==> src/rtl/sdram_arbit.sv <==
// SDRAM command arbiter: init hold-off, then refresh/write/read bus grant.
// Optional SDRAM_ARBIT_RR_EN: round-robin between write and read.
module sdram_arbit #(
  parameter int ADDR_W = 12,
  parameter int BA_W   = 2,
  parameter int DATA_W = 16
) (
  input  logic              sys_clk,
  input  logic              sys_rst_n,
  input  logic              init_end,
  input  logic [3:0]        init_cmd,
  input  logic [BA_W-1:0]   init_ba,
  input  logic [ADDR_W-1:0] init_addr,
  input  logic              refr_req,
  input  logic              refr_end,
  input  logic [3:0]        refr_cmd,
  input  logic [ADDR_W-1:0] refr_addr,
  input  logic              wr_req,
  input  logic              wr_end,
  input  logic [3:0]        wr_cmd,
  input  logic [BA_W-1:0]   wr_ba,
  input  logic [ADDR_W-1:0] wr_addr,
  input  logic              wr_sdram_en,
  input  logic [DATA_W-1:0] wr_data,
  input  logic              rd_req,
  input  logic              rd_end,
  input  logic [3:0]        rd_cmd,
  input  logic [BA_W-1:0]   rd_ba,
  input  logic [ADDR_W-1:0] rd_addr,
  output logic              refr_en,
  output logic              wr_en,
  output logic              rd_en,
  output logic              sdram_cke,
  output logic              sdram_cs_n,
  output logic              sdram_ras_n,
  output logic              sdram_cas_n,
  output logic              sdram_we_n,
  output logic [BA_W-1:0]   sdram_ba,
  output logic [ADDR_W-1:0] sdram_addr,
  output logic [DATA_W-1:0] sdram_dq_out,
  output logic              sdram_dq_oe
);

  typedef enum logic [2:0] {
    INIT,
    ARBIT,
    AREF,
    WRITE,
    READ
  } state_t;

  localparam logic [3:0] NOP = 4'b0111;

  state_t     state;
  logic       wr_go;
  logic       rd_go;
  logic [3:0] cmd;

`ifdef SDRAM_ARBIT_RR_EN
  // last_grant: 0 = write, 1 = read
  logic last_grant;

  assign wr_go = wr_req && (!rd_req || last_grant);
  assign rd_go = rd_req && !wr_go;

  always_ff @(posedge sys_clk or negedge sys_rst_n) begin
    if (!sys_rst_n) begin
      last_grant <= 1'b1;
    end else if (state == ARBIT && !refr_req) begin
      if (wr_go)
        last_grant <= 1'b0;
      else if (rd_go)
        last_grant <= 1'b1;
    end
  end
`else
  assign wr_go = wr_req;
  assign rd_go = rd_req && !wr_req;
`endif

  always_ff @(posedge sys_clk or negedge sys_rst_n) begin
    if (!sys_rst_n) begin
      state <= INIT;
    end else begin
      case (state)
        INIT:
          if (init_end) state <= ARBIT;
        ARBIT:
          if (refr_req)   state <= AREF;
          else if (wr_go) state <= WRITE;
          else if (rd_go) state <= READ;
        AREF:
          if (refr_end) state <= ARBIT;
        WRITE:
          if (wr_end) state <= ARBIT;
        READ:
          if (rd_end) state <= ARBIT;
        default:
          state <= INIT;
      endcase
    end
  end

  assign refr_en   = (state == AREF);
  assign wr_en     = (state == WRITE);
  assign rd_en     = (state == READ);
  assign sdram_cke = 1'b1;

  // Reset forces NOP on the pins even though INIT would pass init_cmd.
  always_comb begin
    cmd        = NOP;
    sdram_ba   = '0;
    sdram_addr = '0;
    if (sys_rst_n) begin
      case (state)
        INIT: begin
          cmd        = init_cmd;
          sdram_ba   = init_ba;
          sdram_addr = init_addr;
        end
        AREF: begin
          cmd        = refr_cmd;
          sdram_addr = refr_addr;
        end
        WRITE: begin
          cmd        = wr_cmd;
          sdram_ba   = wr_ba;
          sdram_addr = wr_addr;
        end
        READ: begin
          cmd        = rd_cmd;
          sdram_ba   = rd_ba;
          sdram_addr = rd_addr;
        end
        default: begin
          cmd        = NOP;
          sdram_ba   = '0;
          sdram_addr = '0;
        end
      endcase
    end
  end

  assign {sdram_cs_n, sdram_ras_n, sdram_cas_n, sdram_we_n} = cmd;

  always_ff @(posedge sys_clk or negedge sys_rst_n) begin
    if (!sys_rst_n) begin
      sdram_dq_out <= '0;
      sdram_dq_oe  <= 1'b0;
    end else begin
      sdram_dq_out <= wr_data;
      sdram_dq_oe  <= (state == WRITE) && wr_sdram_en;
    end
  end

endmodule

==> config.mk <==
export PLATFORM = asap7
export DESIGN_NAME = sdram_arbit
export DESIGN_NICKNAME = d
export VERILOG_FILES = /design/src/rtl/sdram_arbit.sv
export SDC_FILE = /design/constraint.sdc
export NUM_CORES = 1
export LEC_CHECK = 0
export BUFFER_PORTS_ARGS = -buffer_cell BUFx2_ASAP7_75t_R
export CORE_MARGIN = 2.5
export CORE_UTILIZATION = 45
export CORNER = BC
export CTS_BUF_LIST = BUFx8_ASAP7_75t_R
export CTS_CLUSTER_SIZE = 20
export DETAILED_ROUTE_END_ITERATION = 10
export PLACE_DENSITY = 0.86
export RECOVER_POWER = 50
export SYNTH_ARGS = -nofsm -noshare
export SYNTH_HDL_FRONTEND = slang
export SYNTH_SLANG_ARGS = --single-unit
==> constraint.sdc <==
# times in ps, capacitances in fF
create_clock -name sys_clk -period 341 [get_ports sys_clk]
set_input_delay 17.05 -clock sys_clk [delete_from_list [all_inputs] [get_ports sys_clk]]
set_output_delay 17.05 -clock sys_clk [all_outputs]
set_load 5 [all_outputs]
==> impl_metrics.ini, run 1 <==
[synth]
synth_cells = 155
ys_ff_latch = 20
avgSynthCellArea_um2 = 0.135
ys_seq_area_share_pct = 36.3
synth_area_um2 = 20.9
ys_types = 25
ys_warn_count = 1

[die]
die_x_um = 11.8
row_count = 24
start_util_pct = 47.8
chipHeight_um = 11.8
coreArea_um2 = 43.7
dieArea_um2 = 140
ios = 135

[place]
io_buffers = 133
place.gp.congestion = 0.525
place_hpwl_um = 710
placedCellCount = 346

[worst_setup_path]
worstPathArrival_ps = 238
crit_type = flop to output port
critPathBufInv = 1
cp-end-kind = output port
crit_family = flip-flops
critPathLaunchType = flop
critPathMaxStageDelay_ps = 75
path_cells = NAND2x2 -> NOR2x2 -> AO222x2 -> AND2x2 -> BUFx2
worstPathRequired_ps = 324
cp_max_fo = 15
reg2reg_slack_ps = 163
critical_path_depth = 5
critical-path-slowest-cell = DFFASRHQNx1
r2r_cells = 4

[layout]
num-fill-cells = 245
multi_input_comb_area_um2 = 10.8
diodes = 0
drive_above_1_share_pct = 68.1
syn_to_final_growth_pct = 66.1
nets = 433
seq_area_um2 = 7.58
instances_no_fill = 383

[route]
drt_first_pass_iters = 4
m3_length_um = 373
wirelength_um = 876
avgRoutedWirePerCell_um = 2.29
wl_m4_um = 145
m2_length_um = 193
drtIter0Drc = 82
ant_nets = 0
vias = 2295
drc = 0
viasPerCell = 5.99

[timing]
slew_headroom_pct = 60.9
fin_crit_ps = 255
setup_tns_ps = 0
final_max_slew_viol_count = 0
setup_viol = 0
fin_crit_sh_pct = 74.8
fmaxAchievable_ghz = 3.92
rsz0062_at_grt = false
fin_skew_ps = 0.688
tightest_slew_ps = 125
hold_viol_final = 0

[worst_hold_path]
hp-class = input port to async pin

[clocking]
clkLatencyLatePin_ps = 33
clock-sinks = 20
cts_made_buffers = 3
ctsRootBufferMaster = BUFx8
cts_tree = built
clk_pin_slew_worst_paths_ps = 11
clk_path_buf_depth = 2
cts_setup_buffers = 0
cts_hold_buffers = 34
h-tree-depth = 1
cts_resized = 0

[power_and_ir_drop]
cellLeakagePower_nw = 19.0
p_per_area_nw_per_um2 = 16400
ir_drop_uv = 4470
finalPower_uw = 569

[grt]
grt_overflow = 0
grt_start_max_net_pins = 37
gr-usage-all-layers_pct = 7.47
grt_pass1_vias = 2346
grt_first_pass_wirelength_um = 1270

[run]
drv_cap = 0

[status]
outcome = finished clean
-- per-layer routing --
layer / track usage [%] / up-vias / part of all wire [%]
M3: 14.1 / 224 / 43
M2: 10.2 / 1106 / 22
M1: - / 877 / -
M4: 5.55 / 88 / 17
M5: 7.65 / 0 / 19
M7: 0 / - / 0
M6: 0 / 0 / 0
-- power by group --
part | internal [mW] | leakage [nW] | switching, mW
sequential | 0.0841 | 2.35 | 0.0160
clock | 0.0400 | 0.457 | 0.0260
combinational | 0.204 | 16.2 | 0.198
-- worst paths after layout --
| check | from | endpoint |
|---|---|---|
| max | state[0] | sdram_addr[1] |
| min reg2reg | state[2] | sdram_dq_oe |
| max in group asynchronous | sys_rst_n | sdram_dq_out[2] |
| max reg2reg | state[2] | state[1] |
| min | sys_rst_n | sdram_dq_out[0] |
| min in group sys_clk | rd_end | state[2] |
-- area by class of cell --
type	instances	area share (%)
Multi-Input combinational cell	97	31.2
Timing Repair Buffer	169	35.6
Sequential cell	20	21.8
Tie cell	21	2.65
Tap cell	48	4.03
Inverter	25	3.19
Clock buffer	3	1.51
-- per-stage QoR --
| step | hold WS [ps] | setup WS [ps] | cell area, um2 | utilization [%] |
|---|---|---|---|---|
| global route | 1.38 | 80.3 | 34.7 | 79.3 |
| floorplan | 0.147 | 162 | 21.8 | - |
| finish | 0.711 | 85.9 | 34.7 | 79.3 |
| global placement | 18.1 | 129 | 31.7 | 72.5 |
| detailed placement | 18.2 | 128 | 31.7 | 72.5 |
| CTS | 1.05 | 91.5 | 34.7 | 79.3 |
-- kinds of logic (layout without fill, tap and decap cells) --
logic type	Yosys count	count (layout)	synth area share (%)
AND/OR/NAND/NOR	49	49	23.9
buffers and inverters	37	197	11.7
flip-flops	20	20	36.3
other	1	21	0.209
AO/OA/AOI/OAI	48	48	27.9
-- flip-flops by register name (all words and copies together) (netlist names) --
register      cells
state             3
sdram_dq_out     16
sdram_dq_oe       1
-- layout by cell type, fill, tap and decap left out, drive strengths merged, types with 3 or more instances in the layout --
| cell | n |
|---|---|
| AND2 | 35 |
| BUF | 172 |
| AO222 | 13 |
| AO21 | 21 |
| AO32 | 4 |
| AO221 | 3 |
| TIEHI | 21 |
| INV | 25 |
| NOR2 | 3 |
| DFFASRHQN | 20 |
| AND3 | 6 |
-- worst reg2reg max path: stages, from the launching register on --
cell and delay (ps):
DFFASRHQNx1 73, INVx2 34, AND3x1 22, OA21x2 17, AO32x1 19
-- cell usage after synthesis (all sizes together) --
master	number	area (um2)
AND2	35	3.59
INV	25	1.11
AO21	21	1.84
DFFASRHQN	20	7.58
AO222	13	2.27
BUF	12	1.34
AND3	6	0.525
AO32	4	0.467
AO221	3	0.437
NOR2	3	0.379
AOI21	2	0.233
NAND2	2	0.233
OA21	2	0.204
OR3	2	0.175
AOI22	1	0.146
OA211	1	0.117
OAI21	1	0.117
OR2	1	0.0875
TIEHI	1	0.0437
No activity file was read; power rests on OpenSTA's default activity.
==> run 2: changes to the inputs <==
CORE_UTILIZATION = 42   (was 45)
PLACE_DENSITY = 0.81   (was 0.86)
clock period = 240 ps   (was 341 ps; I/O delays follow)
==> run 2 against run 1 <==
  * Global-route usage shrank 0.35 points
  * Clock-buffer cell count grew 1
  * Hold slack lost 0.10 ps
==> impl_metrics.ini, run 2 (synthesized netlist as in run 1, its figures left out) <==
[layout]
final_common_cell = BUFx2
top_register = sdram_dq_out
seq_area_um2 = 7.58
final_cell_mix = BUFx2, AND2x2, INVx1, AO21x1, TIEHIx1
nets = 441
multi_input_comb_area_um2 = 10.8
num-fill-cells = 235
largest_reg_flops = 16
top_regs = sdram_dq_out x16, state x3, sdram_dq_oe x1
diodes = 0
drive_above_1_share_pct = 68.9
syn_to_final_growth_pct = 70.2

[timing]
fin_skew_ps = 0.793
tightest_slew_ps = 71.4
rsz0062_at_grt = false
fmaxAchievable_ghz = 4.40
final_max_slew_viol_count = 0
setup_tns_ps = 0
whs_ps = 0.607
setup_viol = 0
fin_crit_sh_pct = 94.7
hold_viol_final = 0
fin_crit_ps = 227
slew_headroom_pct = 77.7

[die]
coreArea_um2 = 47.0
die_x_um = 12.1
ios = 135
row_count = 25
chipHeight_um = 12.1
dieArea_um2 = 145
start_util_pct = 44.4

[worst_setup_path]
cp_max_fo = 21
cp-end-kind = output port
critical-path-slowest-cell = DFFASRHQNx1
worstPathRequired_ps = 228
crit_family = simple AND/OR/NAND/NOR gates
critPathBufInv = 2
crit_type = flop to output port
path_cells = BUFx3 -> NOR2x2 -> AND2x4 -> AO222x2 -> AND2x4 -> BUFx2
crit_top_cell = AND2x4
worstPathArrival_ps = 215
critPathMaxStageDelay_ps = 45
reg2reg_slack_ps = 70
critPathLaunchType = flop

[place]
place.gp.congestion = 0.541
place_hpwl_um = 715
io_buffers = 133

[power_and_ir_drop]
ir_drop_uv = 5910
p_per_area_nw_per_um2 = 23600
p_int_uw = 494
cellLeakagePower_nw = 19.7
power_frac_comb_pct = 70.2
clkPwrFrac_pct = 13.7
seqPwrFrac_pct = 16.1
power_switching_uw = 344
swShare_pct = 41.0

[clocking]
clk_path_buf_depth = 2
clock-sinks = 20
cts_setup_buffers = 0
ctsRootBufferMaster = BUFx8
clk_pin_slew_worst_paths_ps = 11
cts_tree = built
clkLatencyLatePin_ps = 34
h-tree-depth = 1
cts_resized = 0
cts_made_buffers = 3

[route]
ant_nets = 0
drtIter0Drc = 96
wirelength_um = 881
avgRoutedWirePerCell_um = 2.24
viasPerCell = 5.87
drc = 0
vias = 2312
drt_first_pass_iters = 4

[grt]
grtUsagem2_pct = 10.4
grt_pass1_vias = 2273
grt_overflow = 0
grt_start_max_net_pins = 22
m3_usage_pct = 13.2
grt_busiest_layer = M3
gr-usage-all-layers_pct = 7.12
grt_first_pass_wirelength_um = 1290
grt_use_m4_pct = 4.59

[worst_hold_path]
hp-class = input port to flop

[run]
drv_cap = 0

[status]
outcome = finished clean
run 2: changes by cell type in the layout (fill, tap and decap cells not counted):
cell / previous run / this run
BUFx2: 167 / 172
BUFx3: 2 / 5
BUFx8: 3 / 4
run 2: timing repair:
item | in CTS | in global routing
hold buffers | 38 | 0
endpoints found under the hold margin | 20 | 0
setup endpoints to repair | 0 | 0
run 2: area by class of cell:
class	instances	share of cell area, %
repair buffers	177	36.5
multi-input cells	97	30.4
flip-flops and latches	20	21.3
well taps	50	4.10
inverters	25	3.12
tie cells	21	2.58
clock buffers	4	1.97
run 2: final timing paths:
path                            from                to  cells past startpoint
setup / recovery            state[1]     sdram_addr[5]                      6
hold / removal                wr_end          state[1]                      3
setup reg to reg            state[2]          state[1]                      4
hold reg to reg             state[0]       sdram_dq_oe                      2
max in group asynchronous  sys_rst_n  sdram_dq_out[14]                      3
min in group asynchronous  sys_rst_n  sdram_dq_out[12]                      3
run 2: per-stage QoR:
stage	worst slack (ps)	std cells	utilization, %	total power [mW]	area (um2)
finish	12.8	394	75.6	0.838	35.6
global route	6.77	394	75.6	0.865	35.6
CTS	13.7	394	75.7	0.840	35.6
detailed placement	50.8	352	68.3	0.713	32.1
global placement	52.2	352	68.3	0.709	32.1
floorplan	66.2	175	-	0.625	21.8
run 2: worst min-delay path, cell delays in order:
cell	delay, ps
BUFx2	11
AOI21x1	6
AO32x1	18
run 2: power by group through the flow:
stage	Sequential [mW]	Combinational (mW)	Clock (mW)
after floorplan	0.134	0.491	0
after global placement	0.136	0.573	0
after detailed placement	0.137	0.576	0
after CTS	0.135	0.590	0.115
after global routing	0.136	0.610	0.119
final	0.135	0.588	0.115
run 2: routing by layer:
metal  part of all wire (%)  wire, um
M2                       25       223
M3                       42       373
M4                       14       126
M5                       18       157
M6                        0         0
M7                        0         0
